[config.mk]
export PLATFORM = asap7
export DESIGN_NAME = div64x32
export DESIGN_NICKNAME = d
export VERILOG_FILES = /design/src/rtl/div64x32.sv
export SDC_FILE = /design/constraint.sdc
export NUM_CORES = 1
export LEC_CHECK = 0
export ABC_AREA = 1
export BUFFER_PORTS_ARGS = -buffer_cell BUFx2_ASAP7_75t_R
export CAP_MARGIN = 25
export CORE_MARGIN = 3
export CORE_UTILIZATION = 60
export CORNER = BC
export CTS_CLUSTER_DIAMETER = 30
export DETAILED_ROUTE_END_ITERATION = 8
export PLACE_DENSITY = 0.78
export SYNTH_ARGS = -nofsm -noshare
export SYNTH_HDL_FRONTEND = slang
export SYNTH_SLANG_ARGS = --single-unit
[constraint.sdc]
# times in ps, capacitances in fF
create_clock -name clk -period 280 [get_ports clk]
set_input_delay 56 -clock clk [delete_from_list [all_inputs] [get_ports clk]]
set_output_delay 56 -clock clk [all_outputs]
set_load 0.5 [all_outputs]
[src/rtl/div64x32.sv]
// Sequential restoring divider, 2N-bit dividend / N-bit divisor, one quotient bit per clock.
// Optional remainder output enabled by defining DIV64X32_REM_EN.
module div64x32 #(
   parameter int N = 32
) (
   input  logic           clk,
   input  logic           reset,
   input  logic           start,
   input  logic [2*N-1:0] dividend,
   input  logic [N-1:0]   divisor,
   output logic           busy,
   output logic           done,
   output logic [N-1:0]   quotient,
   output logic           div_zero,
   output logic           overflow
`ifdef DIV64X32_REM_EN
   ,output logic [N-1:0]  remainder
`endif
);

   localparam int CW = $clog2(N);

   typedef enum logic [1:0] {
      S_IDLE,
      S_CHECK,
      S_DIVIDE,
      S_DONE
   } state_t;

   state_t        state, state_nx;
   logic [N-1:0]  dvd_hi, dvd_lo, dvs;
   logic [N-1:0]  r, r_nx, q;
   logic [N:0]    t;
   logic          ge, err, accept;
   logic [CW-1:0] cnt;

   // start is ignored while the done pulse is still showing
   assign accept = (state == S_IDLE) && start && !done;
   assign busy   = (state != S_IDLE);
   assign err    = (dvs == '0) || (dvd_hi >= dvs);

   // R only ever holds values below the divisor, so its top bit lives in T alone
   always_comb begin
      t    = {r, dvd_lo[N-1]};
      ge   = (t >= {1'b0, dvs});
      r_nx = ge ? N'(t - {1'b0, dvs}) : t[N-1:0];
   end

   always_ff @(posedge clk or negedge reset) begin
      if (!reset) state <= S_IDLE;
      else        state <= state_nx;
   end

   always_comb begin
      state_nx = state;
      case (state)
         S_IDLE:   if (accept) state_nx = S_CHECK;
         S_CHECK:  state_nx = err ? S_DONE : S_DIVIDE;
         S_DIVIDE: if (cnt == '0) state_nx = S_DONE;
         S_DONE:   state_nx = S_IDLE;
         default:  state_nx = S_IDLE;
      endcase
   end

   always_ff @(posedge clk or negedge reset) begin
      if (!reset) begin
         dvd_hi   <= '0;
         dvd_lo   <= '0;
         dvs      <= '0;
         r        <= '0;
         q        <= '0;
         cnt      <= '0;
         done     <= 1'b0;
         quotient <= '0;
         div_zero <= 1'b0;
         overflow <= 1'b0;
`ifdef DIV64X32_REM_EN
         remainder <= '0;
`endif
      end else begin
         done <= (state == S_DONE);
         case (state)
            S_IDLE: begin
               if (accept) begin
                  dvd_hi   <= dividend[2*N-1:N];
                  dvd_lo   <= dividend[N-1:0];
                  dvs      <= divisor;
                  div_zero <= 1'b0;
                  overflow <= 1'b0;
               end
            end
            S_CHECK: begin
               q   <= '0;
               cnt <= CW'(N - 1);
               r   <= err ? '0 : dvd_hi;
               if (dvs == '0) div_zero <= 1'b1;
               if (err)       overflow <= 1'b1;
            end
            S_DIVIDE: begin
               r      <= r_nx;
               q      <= {q[N-2:0], ge};
               dvd_lo <= {dvd_lo[N-2:0], 1'b0};
               cnt    <= cnt - 1'b1;
            end
            S_DONE: begin
               quotient <= q;
`ifdef DIV64X32_REM_EN
               remainder <= r;
`endif
            end
            default: ;
         endcase
      end
   end

endmodule

# Yosys cells after proc, flatten, opt, wreduce, memory -nomap -nowiden
# Cells that the tools add are included.
# word_totals
regBits,202
word_cells,54
# op_classes
n_addsub,2
magnitude_cmp,2
eq_ne,7
mux,16
n_reduce_logical,16
# op_table
op,n
one-hot mux 32 bit (2 select lines),3
2-to-1 mux 32 bit,3
>= comparator 33 x 32 -> 1 bit,1
>= comparator 32 bit,1
zero test 32 bit,1
subtractor 32 bit,1
one-hot mux 5 bit (2 select lines),1
inequality test 2 bit (second input constant),4
one-hot mux 2 bit (4 select lines),1
nonzero test 2 bit,4
AND reduction 2 bit,3
AND reduction 3 bit,2
zero test 5 bit,1
subtractor 5 x 1 -> 5 bit (second input constant),1
equality test 2 bit (second input constant),2
2-to-1 mux 1 bit,4
2-to-1 mux 2 bit,2
one-hot mux 1 bit (2 select lines),2
equality test 2 x 1 -> 1 bit (second input constant),1
logical AND 1 bit,2
zero test 2 bit,1
zero test 1 bit,1
logical OR 1 bit,1

# Logic depth before layout (Yosys ltp)
# Gate-level depths: netlist (run 1).
# depth
ltp_word,5
ltp_mapped,16

# Worst setup path after synthesis (run 1)
# OpenSTA, ideal clock, no wires.
# synth_timing
path_kind,reg-to-reg
start,reg r[20]
end,reg r[26]
setup_ps,15.1
arrival_ps,248.3
t_required_ps,264.9
slack_ps,16.6
path_stages_with_launch,15
path_buffers,1
period_less_slack_ps,263.4
cell_sequence,DFFASRHQNx1 INVx1 NAND2x1 NAND2x2 NOR2x2 NAND2x2 NOR2x2 INVx3 NOR2x1 NAND2x1 NAND2x1 AOI21x1 BUFx6f NOR3x1 OAI21x1
# synth_between
elab_chain_cells,3
elab_cells_between_ends,4
cone_classes,1 x add/sub; 1 x order compare; 2 x mux
# synth_lines
element,line_no,source
start: declaration,32,"logic [N-1:0] r, r_nx, q;"
start signal: assignment,95,r <= err ? '0 : dvd_hi;
start signal: assignment,100,r <= r_nx;
subtractor 32 bit / >= comparator 33 x 32 -> 1 bit (equally long branches),"46, 45",
2-to-1 mux 32 bit (*),46,"r_nx = ge ? N'(t - {1'b0, dvs}) : t[N-1:0];"
one-hot mux 32 bit (2 select lines) (*),82,case (state)
# Mark *: on every way between the ends. The rest lies on a longest branch, timed or not.
# A chain may end at the register's enable or synchronous reset.

# Worst setup path in the final report (run 1)
# layout_timing
start,reg dvs[15]
end,reg r[19]
# layout_between
elab_chain_cells,4
elab_cells_between_ends,8
cone_classes,1 x add/sub; 2 x order compare; 3 x mux; 2 x reduce/logical
# layout_lines
element,line_no,source
start: declaration,31,"logic [N-1:0] dvd_hi, dvd_lo, dvs;"
start signal: assignment,87,dvs <= divisor;
>= comparator 32 bit / zero test 32 bit (equally long branches),40,assign err = (dvs == '0) || (dvd_hi >= dvs);
logical OR 1 bit,40,
2-to-1 mux 32 bit,95,
one-hot mux 32 bit (2 select lines) (*),82,
# Marked as above.

==> metrics.md, run 1 <==
| Metric | Value |
|---|---|
| Remaining routing DRC violations | 0 |
| Count of nets after finishing | approximately 2200 |
| Top cell by count, worst path | AOI21x1 |
| Final setup viols | 0 |
| Crit-path slowest cell | DFFASRHQNx1 |
| Largest net degree at the start of global routing | 64 |
| Setup Skew | between 6 and 7 ps |
| Drt total wl | 4.48 mm |
| Synthesized cell area | roughly 210 um^2 |
| Req. time, crit path | ~340 ps |
| Gr ovfl total | 0 |
| Slew @ Worst Pin | 122 ps |
| Critical path fanouts, max | 19 |
| GRT Total Usage | just under 9% |
| Wire per inst | approximately 2 um |
| Cells after Synth | 1625 |
| Register area share after synthesis | between 30% and 40% |
| Hold Slack | 5.77 ps |
| Min-Delay Path Class | primary input to flip-flop |
| Startpoint types | flip-flop |
| Slew Viols, Final | 0 |
| Starting density of the core | between 60% and 70% |
| CTS buffer count | 24 |
| Yosys reg bits | 202 |
| DRT iter0 DRCs | between 300 and 400 |
| ANT cells | 0 |
| Min Tclk post-route | between 200 and 300 ps |
| # rows | 67 |
| Cell Count, Final, Fillers Out | ~2200 |
| Vias in the first global route | between 10000 and 15000 |
| Htree depth | 1 |
| Placed cell count | between 2000 and 2500 |
| Max Cap Viol | 0 |
| CP Class | flip-flop to flip-flop |
| Synth unique cells | 38 |
| # IOs | 135 |
| CTS sink cnt | roughly 200 |
| Area Growth Syn to Fin | 17.1% |
| Syn Area/Cell | between 0.1 and 0.15 um^2 |
| Slew HR | ~62% |
| Initial DRT Pass Iterations | 4 |
| CTS Root Buffer Type | BUFx4 |
| Hold Vio Cnt, Final | 0 |
| RSZ-0062 raised after global routing | false |
| Post-route ant nets | 0 |
| Vias | 14800 |
| CP endpoint kind | flip-flop |
| Clock Tree Buf Depth | 3 |
| Hpwl dp | ~3.5 mm |
| Max Fclk | approximately 3700 MHz |
| Ys Warns | 1 |
| Die area | roughly 600 um^2 |
| CP peak stage delay | ~55 ps |
| Skew-Pair Late Insertion Delay | 74 ps |
| Post-DR vias/cell | ~6.7 |
| Final TNS setup | 0 ps |
| Top Family by Delay on Critical Path | compound AO/OA/AOI/OAI gates |
| Crit path DAT | 330 ps |
| Die X | 24.6 um |
| Fillers | ~1800 |
| I/O Buffers | around 130 |
| Outcome | complete, no violations |
| First-pass GRT wire length | between 7 and 8 mm |
| Clk slew on worst S/H paths | 13 ps |
| WP buf/inv | 3 |
| Tcrit/Tclk final | a little over nine tenths |
| Crit-path cells | XNOR2x2, NAND2x1, NOR2x1, BUFx3, INVx1, OAI21x1, AOI21x1, NAND2x1, AOI21x1, BUFx6f, AOI21x1, OAI21x1, AOI21x1 |
| CTS tree | done |
| RePlAce Congestion | roughly 0.59 |
| DIE HEIGHT | 24.6 um |
| Core area | around 340 um^2 |
| Share of cells above drive strength 1 | between 20 and 25% |
## worst reg2reg max path, delay by kind of cell, from the launching register on
family,cells,stage delay [ps]
AND/OR/NAND/NOR,3,43
buffers and inverters,3,50
AO/OA/AOI/OAI,6,84
XOR/XNOR,1,27
flip-flops,1,55
## synth_stat cells
library cell,count,share of area (%)
NOR2x1,301,13
INVx1,238,5.0
DFFASRHQNx1,202,37
AO21x1,198,8.4
AOI21x1,127,7.1
NAND2x1,120,5.1
OAI21x1,82,4.6
BUFx2,59,2.1
AND2x2,51,2.2
XOR2x2,46,3.6
AO22x1,35,2.2
AND3x1,29,1.2
XNOR2x2,28,2.2
BUFx3,14,0.59
BUFx6f,13,0.91
MAJx2,11,0.70
NAND3x1,9,0.70
NOR2x2,7,0.49
AOI22x1,6,0.42
NOR3x1,6,0.46
AND4x1,5,0.25
AND5x1,5,0.28
BUFx4f,4,0.23
NAND2x2,4,0.28
OA21x2,4,0.20
INVx2,3,0.084
OAI22x1,3,0.21
OR2x2,3,0.13
AND2x4,2,0.14
AOI211x1,2,0.17
BUFx12f,1,0.13
BUFx5,1,0.056
FAx1,1,0.098
INVx3,1,0.035
OR3x1,1,0.042
OR4x1,1,0.049
TIEHIx1,1,0.021
XNOR2x1,1,0.084
## final cells by class
cell class                 instances  area (um^2)  share of cell area [%]
timing repair buffer             297         24.4                    10.0
clock inverter                     1       0.0729                  0.0300
tap                              134         3.91                    1.61
multi-input combinational       1088          112                    46.2
sequential                       202         76.6                    31.5
inverter                         242         10.7                    4.41
clock buffer                      38         6.24                    2.57
tie                              202         8.84                    3.64
## metal layers
metal	share of wire [%]	up-vias	GRT usage (%)	routed length [um]
M7	0	-	0	0
M2	37	8088	20.7	1640
M6	0	0	0	0
M4	14	112	3.42	616
M3	46	844	16.8	2060
M5	3.6	2	2.03	162
M1	-	5795	-	-
## metrics by stage
stage	cell area, um^2	util (%)	setup slack (ps)
after floorplan	216	-	16.6
after global placement	230	68.8	7.21
after detailed placement	230	68.8	4.35
after CTS	241	72.1	0.143
after global routing	243	72.4	0.259
final	243	72.4	7.72
## state kept, by name, summed over array words and instances, names as in the netlist
register and cells:
cnt 5, div_zero 1, done 1, dvd_hi 32, dvd_lo 32, dvs 32
overflow 1, q 32, quotient 32, r 32, state 2
## placed cells by master (no fill, tap or decap), types with 9 or more instances in the layout
cell type and instances:
NOR2x1 298, INVx1 235, BUFx2 203, DFFASRHQNx1 202, TIEHIx1 202, AO21x1 198
AOI21x1 127, NAND2x1 118, OAI21x1 82, BUFx3 76, AND2x2 51, XOR2x2 46
AO22x1 35, BUFx8 30, AND3x1 29, XNOR2x2 28, BUFx6f 19, MAJx2 11
NOR2x2 10, NAND3x1 9
## path summary, 6_finish.rpt
path / from / endpoint / slack [ps] / depth (start not counted)
max in group asynchronous: reset / q[12]$_DFFE_PN0P_ / 175 / 4
worst min-delay path: dividend[57] / dvd_hi[25]$_DFFE_PN0P_ / 6 / 3
min in group asynchronous: reset / dvd_hi[19]$_DFFE_PN0P_ / 14 / 3
worst max-delay path: dvs[15]$_DFFE_PN0P_ / r[19]$_DFFE_PN0P_ / 8 / 13
worst max register to register: dvs[15]$_DFFE_PN0P_ / r[19]$_DFFE_PN0P_ / 8 / 13
worst min register to register: cnt[0]$_DFFE_PN0P_ / cnt[0]$_DFFE_PN0P_ / 43 / 1
## logic make-up after synthesis
family	count (synthesis)	share of synthesized area, %
xor gates and xnor gates	75	5.81
other	1	0.0211
DFF	202	36.9
AOI/OAI and AO/OA	457	23.3
adders and majority gates	12	0.795
buffers and inverters	334	9.13
and+or+nand+nor	544	24.0
## repair_timing
action / in CTS / in global routing
setup buffers: 0 / 9
endpoints found under the setup margin: 0 / 26
hold buffers: 66 / 1
gates resized for setup: 0 / 7
endpoints found under the hold margin: 96 / 1
Power of run 1 is left out: the tool's default activity adds up to more than one toggle a clock period on the data nets, which glitch-free logic cannot reach.
==> run 2: changes to the inputs <==
CELL_PAD_IN_SITES_DETAIL_PLACEMENT = 1   (was default)
CELL_PAD_IN_SITES_GLOBAL_PLACEMENT = 2   (was default)
CORE_UTILIZATION = 36   (was 60)
PLACE_DENSITY = 0.74   (was 0.78)
clock period = 247 ps   (was 280 ps; I/O delays follow)
==> run 2 against run 1 <==
Net effect:
- the run now ends with setup timing unresolved
- die area rose by 49%
- clock skew grew 0.45 ps
- register-to-register slack worse by 28 ps
- hold slack got worse by 0.66 ps
- worst setup slack worse by 28 ps
- sequential share of layout area is 2.0 points lower
- design area grew 6.7%
- first-iteration DRC count decreased by 21%
- utilization down 26 points
- clock-buffer cell count decreased by 20
- non-clock buffer count rose by 163
==> metrics.md, run 2 (synthesized netlist as in run 1, its figures left out) <==
| Metric | Value |
|---|---|
| Outcome | complete, but fails checks |
| Failing checks | setup timing |
| Max Cap Viol | 0 |
| Critical path fanouts, max | 8 |
| Hold Vio Cnt, Final | 0 |
| CTS buffer count | 14 |
| DRT iter0 DRCs | ~270 |
| CP Class | flip-flop to flip-flop |
| Hold Slack | between 5 and 6 ps |
| # IOs | about 140 |
| Crit-path slowest cell | DFFASRHQNx1 |
| Post-DR vias/cell | around 6.5 |
| Initial DRT Pass Iterations | 4 |
| Slew @ Worst Pin | a little over 100 ps |
| Die X | around 30 um |
| Commonest non-fill, non-tap cells in the layout | NOR2x1, BUFx3, INVx1 |
| Post-route ant nets | 0 |
| Req. time, crit path | 295 ps |
| Share of cells above drive strength 1 | a little under a third |
| Crit path DAT | 315 ps |
| RePlAce Congestion | 0.564 |
| Vias | 15500 |
| RSZ-0062 raised after global routing | true |
| Drt total wl | between 5 and 6 mm |
| Final TNS setup | -440 ps |
| Vias in the first global route | 14900 |
| Clock Tree Buf Depth | 3 |
| Core area | 562 um^2 |
| Crit-path cells | BUFx3, NAND2x2, BUFx3, AOI21x1, AOI21x1, OAI21x1, INVx1, OAI21x1, OAI21x1, NAND2x2, BUFx6f, NAND2x1, NOR2x1, OAI21x1 |
| Die area | 900 um^2 |
| Largest net degree at the start of global routing | 55 |
| Slew HR | around two thirds |
| Htree depth | 1 |
| Count of nets after finishing | 2310 |
| Area Growth Syn to Fin | 24.9% |
| Top cell by count, worst path | OAI21x1 |
| Worst r2r path cells | 14 |
| Starting density of the core | 36.9% |
| Hpwl dp | 4.22 mm |
| Cell Count, Final, Fillers Out | 2391 |
| Min-Delay Path Class | primary input to async pin |
| First-pass GRT wire length | just over 8 mm |
| Skew-Pair Late Insertion Delay | 66 ps |
| Clk slew on worst S/H paths | 16 ps |
| Max Fclk | about 3700 MHz |
| CP endpoint kind | flip-flop |
| Tcrit/Tclk final | 108% |
| Startpoint types | flip-flop |
| Min Tclk post-route | between 200 and 300 ps |
| CP peak stage delay | 53 ps |
| GRT Total Usage | approximately 7% |
| Commonest non-fill, non-tap cell in the layout | NOR2x1 |
| CTS Root Buffer Type | BUFx8 |
| ANT cells | 0 |
| Placed cell count | roughly 2300 |
| CTS sink cnt | a little over 200 |
| DIE HEIGHT | ~30 um |
| CTS tree | done |
| Final worst slack | -19.8 ps |
| Slew Viols, Final | 0 |
| Layout Utilization | 46.1% |
| I/O Buffers | ~130 |
| Wire per inst | 2.23 um |
| Gr ovfl total | 0 |
| Remaining routing DRC violations | 0 |
| Setup Skew | 6.54 ps |
| # rows | between 80 and 90 |
| Final setup viols | 32 |
## run 2: cell count changes in the layout (fill, tap and decap cells not counted), sizes merged
cell / change
INV: +3
CKINVDC: +1
BUF: +143
## run 2: per-layer routing
| metal | GRT usage [%] | wire length, um | vias up |
|---|---|---|---|
| M1 | - | - | 6095 |
| M2 | 17.0 | 2300 | 8823 |
| M3 | 13.8 | 2480 | 476 |
| M4 | 2.19 | 390 | 98 |
| M5 | 1.21 | 153 | 0 |
| M6 | 0 | 0 | 0 |
| M7 | 0 | 0 | - |
## run 2: through the flow
step,area [um^2],setup WS [ps]
final,259,-19.8
after CTS,258,-17.5
after detailed placement,246,-18.4
after global routing,259,-28.5
after global placement,246,-15.2
after floorplan,217,-7.58
## run 2: worst paths after layout
kind	startpoint	endpoint	slack (ps)
max	dvs[21]$_DFFE_PN0P_	r[31]$_DFFE_PN0P_	-20
min	reset	dvd_hi[18]$_DFFE_PN0P_	5
max reg2reg	dvs[21]$_DFFE_PN0P_	r[31]$_DFFE_PN0P_	-20
min reg2reg	cnt[0]$_DFFE_PN0P_	cnt[0]$_DFFE_PN0P_	42
max in group asynchronous	reset	q[22]$_DFFE_PN0P_	157
min in group clk	divisor[20]	dvs[20]$_DFFE_PN0P_	7
## run 2: what timing repair did
item                                    CTS  global route
pin swaps                                19             4
gates cloned                              0             0
endpoints found under the setup margin   35            35
setup buffers                            16             4
gates resized for setup                  14             6
hold buffers                             66             0
hold endpoints to repair                 86             0
## run 2: cell type report
class	instances	area, um^2
Timing Repair Buffer	460	39.2
Multi-Input combinational cell	1088	113
Sequential cell	202	76.6
Clock buffer	18	4.86
Clock inverter	5	0.773
Tap cell	174	5.07
Inverter	242	10.8
Tie cell	202	8.84
Fill cell	3844	303
## run 2: worst max-delay path: cells and delay by family, from the launching register on
kind	cells	cell delay [ps]
AO/OA/AOI/OAI	6	72
AND/OR/NAND/NOR	4	51
flip-flops	1	53
buffers and inverters	4	65
Power of run 2 is left out for the same reason.
==> run 3: changes to the inputs <==
CORE_MARGIN = 2   (was 3)
==> run 3 against run 2 <==
Net effect:
- global-route usage up 0.85 points
- fmax increased by 0.33%
- worst setup slack better by 0.87 ps
- via count up 0.76%
- the run still ends with setup timing unresolved
- first-iteration DRC count up 7.8%
- clock-buffer cell count is the same
- cell count rose by 2.1%
==> metrics.md, run 3 (synthesized netlist as in run 1, its figures left out) <==
| Metric | Value |
|---|---|
| Post-route ant nets | 0 |
| Critical path fanouts, max | 8 |
| GRT Total Usage | 7.88% |
| RSZ-0062 raised after global routing | true |
| Largest net degree at the start of global routing | 66 |
| Min-Delay Path Class | primary input to async pin |
| ANT cells | 0 |
| Vias | 15600 |
| # rows | 88 |
| Slew HR | between 60% and 70% |
| Commonest non-fill, non-tap cells in the layout | NOR2x1, BUFx3, INVx1 |
| Clk slew on worst S/H paths | 14 ps |
| DRT iter0 DRCs | just under 300 |
| DIE HEIGHT | 28.0 um |
| Hold Vio Cnt, Final | 0 |
| Placed cell count | roughly 2300 |
| Worst r2r src | dvs[21]$_DFFE_PN0P_ |
| Area Growth Syn to Fin | 27.8% |
| WP buf/inv | 4 |
| Remaining routing DRC violations | 0 |
| # IOs | approximately 140 |
| Htree depth | 1 |
| Final worst slack | -18.9 ps |
| Top cell by count, worst path | AOI21x1 |
| Core area | about 570 um^2 |
| Post-DR vias/cell | approximately 6.4 |
| Critical path depth in cells | 15 |
| Die X | 28.0 um |
| CTS buffer count | 14 |
| Wire per inst | ~2.1 um |
| CP peak stage delay | about 58 ps |
| Fillers | between 3000 and 4000 |
| Internal reg-to-reg setup slack | -19 ps |
| Slew @ Worst Pin | ~100 ps |
| Drt total wl | between 5 and 6 mm |
| Slew Viols, Final | 0 |
| Commonest non-fill, non-tap cell in the layout | NOR2x1 |
| Setup Skew | around 6.5 ps |
| Initial DRT Pass Iterations | 4 |
| Failing checks | setup timing |
| Crit path DAT | between 300 and 400 ps |
| Startpoint types | flip-flop |
| Final setup viols | 35 |
| Gr ovfl total | 0 |
| Share of cells above drive strength 1 | around a third |
| Skew-Pair Late Insertion Delay | between 60 and 70 ps |
| CP Class | flip-flop to flip-flop |
| CP endpoint kind | flip-flop |
| Starting density of the core | a little over a third |
| First-pass GRT wire length | between 8 and 9 mm |
| Min Tclk post-route | 266 ps |
| Top Family by Delay on Critical Path | simple AND/OR/NAND/NOR gates |
| Crit-path slowest cell | DFFASRHQNx1 |
| Die area | slightly below 800 um^2 |
| Max Fclk | 3760 MHz |
| RePlAce Congestion | between 0.5 and 0.6 |
| Max Cap Viol | 0 |
| Tcrit/Tclk final | 108% |
| CTS tree | done |
| Vias in the first global route | ~15000 |
| Count of nets after finishing | around 2400 |
| I/O Buffers | approximately 130 |
| Cell Count, Final, Fillers Out | roughly 2400 |
| Hpwl dp | 4.08 mm |
| Worst flop-to-flop path endpoint | r[19]$_DFFE_PN0P_ |
| Req. time, crit path | 300 ps |
| CTS sink cnt | slightly above 200 |
| Worst r2r path cells | 15 |
| Clock Tree Buf Depth | 3 |
| Crit-path cells | INVx2, NAND2x2, NAND2x2, NOR2x2, NAND2x2, NOR2x2, BUFx3, AOI21x1, NAND2x1, AOI21x1, BUFx6f, BUFx6f, AOI21x1, OAI21x1, AOI21x1 |
| CTS Root Buffer Type | BUFx8 |
| Outcome | complete, but fails checks |
run 3: stage by stage:
step | setup slack, ps | area, um^2 | hold WS [ps] | TNS (ps) | utilization, %
6_report | -18.9 | 265 | 6.11 | -351 | 46.6
5_1_grt | -26.7 | 265 | 1.51 | -638 | 46.6
4_1_cts | -15.3 | 263 | 2.47 | -287 | 46.3
3_5_place_dp | -18.9 | 249 | 41.8 | -372 | 43.8
3_3_place_gp | -13.0 | 249 | 41.6 | -285 | 43.8
2_1_floorplan | -7.58 | 217 | 32.5 | -149 | -
run 3: layer usage:
layer / GRT usage (%) / vias up / wire length, um
M1: - / 6190 / -
M2: 19.3 / 8860 / 2290
M3: 15.7 / 457 / 2480
M4: 1.64 / 102 / 304
M5: 1.47 / 0 / 138
M6: 0 / 0 / 0
M7: 0 / - / 0
run 3: area by class of cell:
| type | instances | area, um^2 | share of cell area [%] |
|---|---|---|---|
| inverters | 242 | 10.9 | 4.12 |
| flip-flops and latches | 202 | 76.6 | 28.9 |
| tie cells | 202 | 8.84 | 3.34 |
| multi-input cells | 1088 | 114 | 43.0 |
| repair buffers | 507 | 43.9 | 16.6 |
| clock inverters | 6 | 0.627 | 0.237 |
| clock buffers | 18 | 4.96 | 1.87 |
| well taps | 176 | 5.13 | 1.94 |
run 3: worst reg2reg max path, stage by stage (launching register included):
cell,delay (ps)
DFFASRHQNx1,58
INVx2,14
NAND2x2,13
NAND2x2,9
NOR2x2,10
NAND2x2,10
NOR2x2,13
BUFx3,15
AOI21x1,8
NAND2x1,15
AOI21x1,16
BUFx6f,20
BUFx6f,19
AOI21x1,10
OAI21x1,13
AOI21x1,9
run 3: worst max path at each step:
stage | startpoint | end | slack [ps]
6_report | dvs[21]$_DFFE_PN0P_ | r[19]$_DFFE_PN0P_ | -19
5_1_grt | dvs[21]$_DFFE_PN0P_ | r[19]$_DFFE_PN0P_ | -27
4_1_cts | dvs[21]$_DFFE_PN0P_ | r[19]$_DFFE_PN0P_ | -15
3_3_place_gp | dvs[14]$_DFFE_PN0P_ | r[16]$_DFFE_PN0P_ | -13
3_5_place_dp | dvs[14]$_DFFE_PN0P_ | r[16]$_DFFE_PN0P_ | -19
2_1_floorplan | dvs[1]$_DFFE_PN0P_ | r[18]$_DFFE_PN0P_ | -8
run 3: timing repair:
action	CTS	global route
resized for setup	26	25
setup buffers	28	11
endpoints found under the setup margin	34	35
hold endpoints to repair	87	0
hold buffers	66	0
gates cloned	1	0
pin swaps	46	23
Power of run 3 is left out for the same reason.
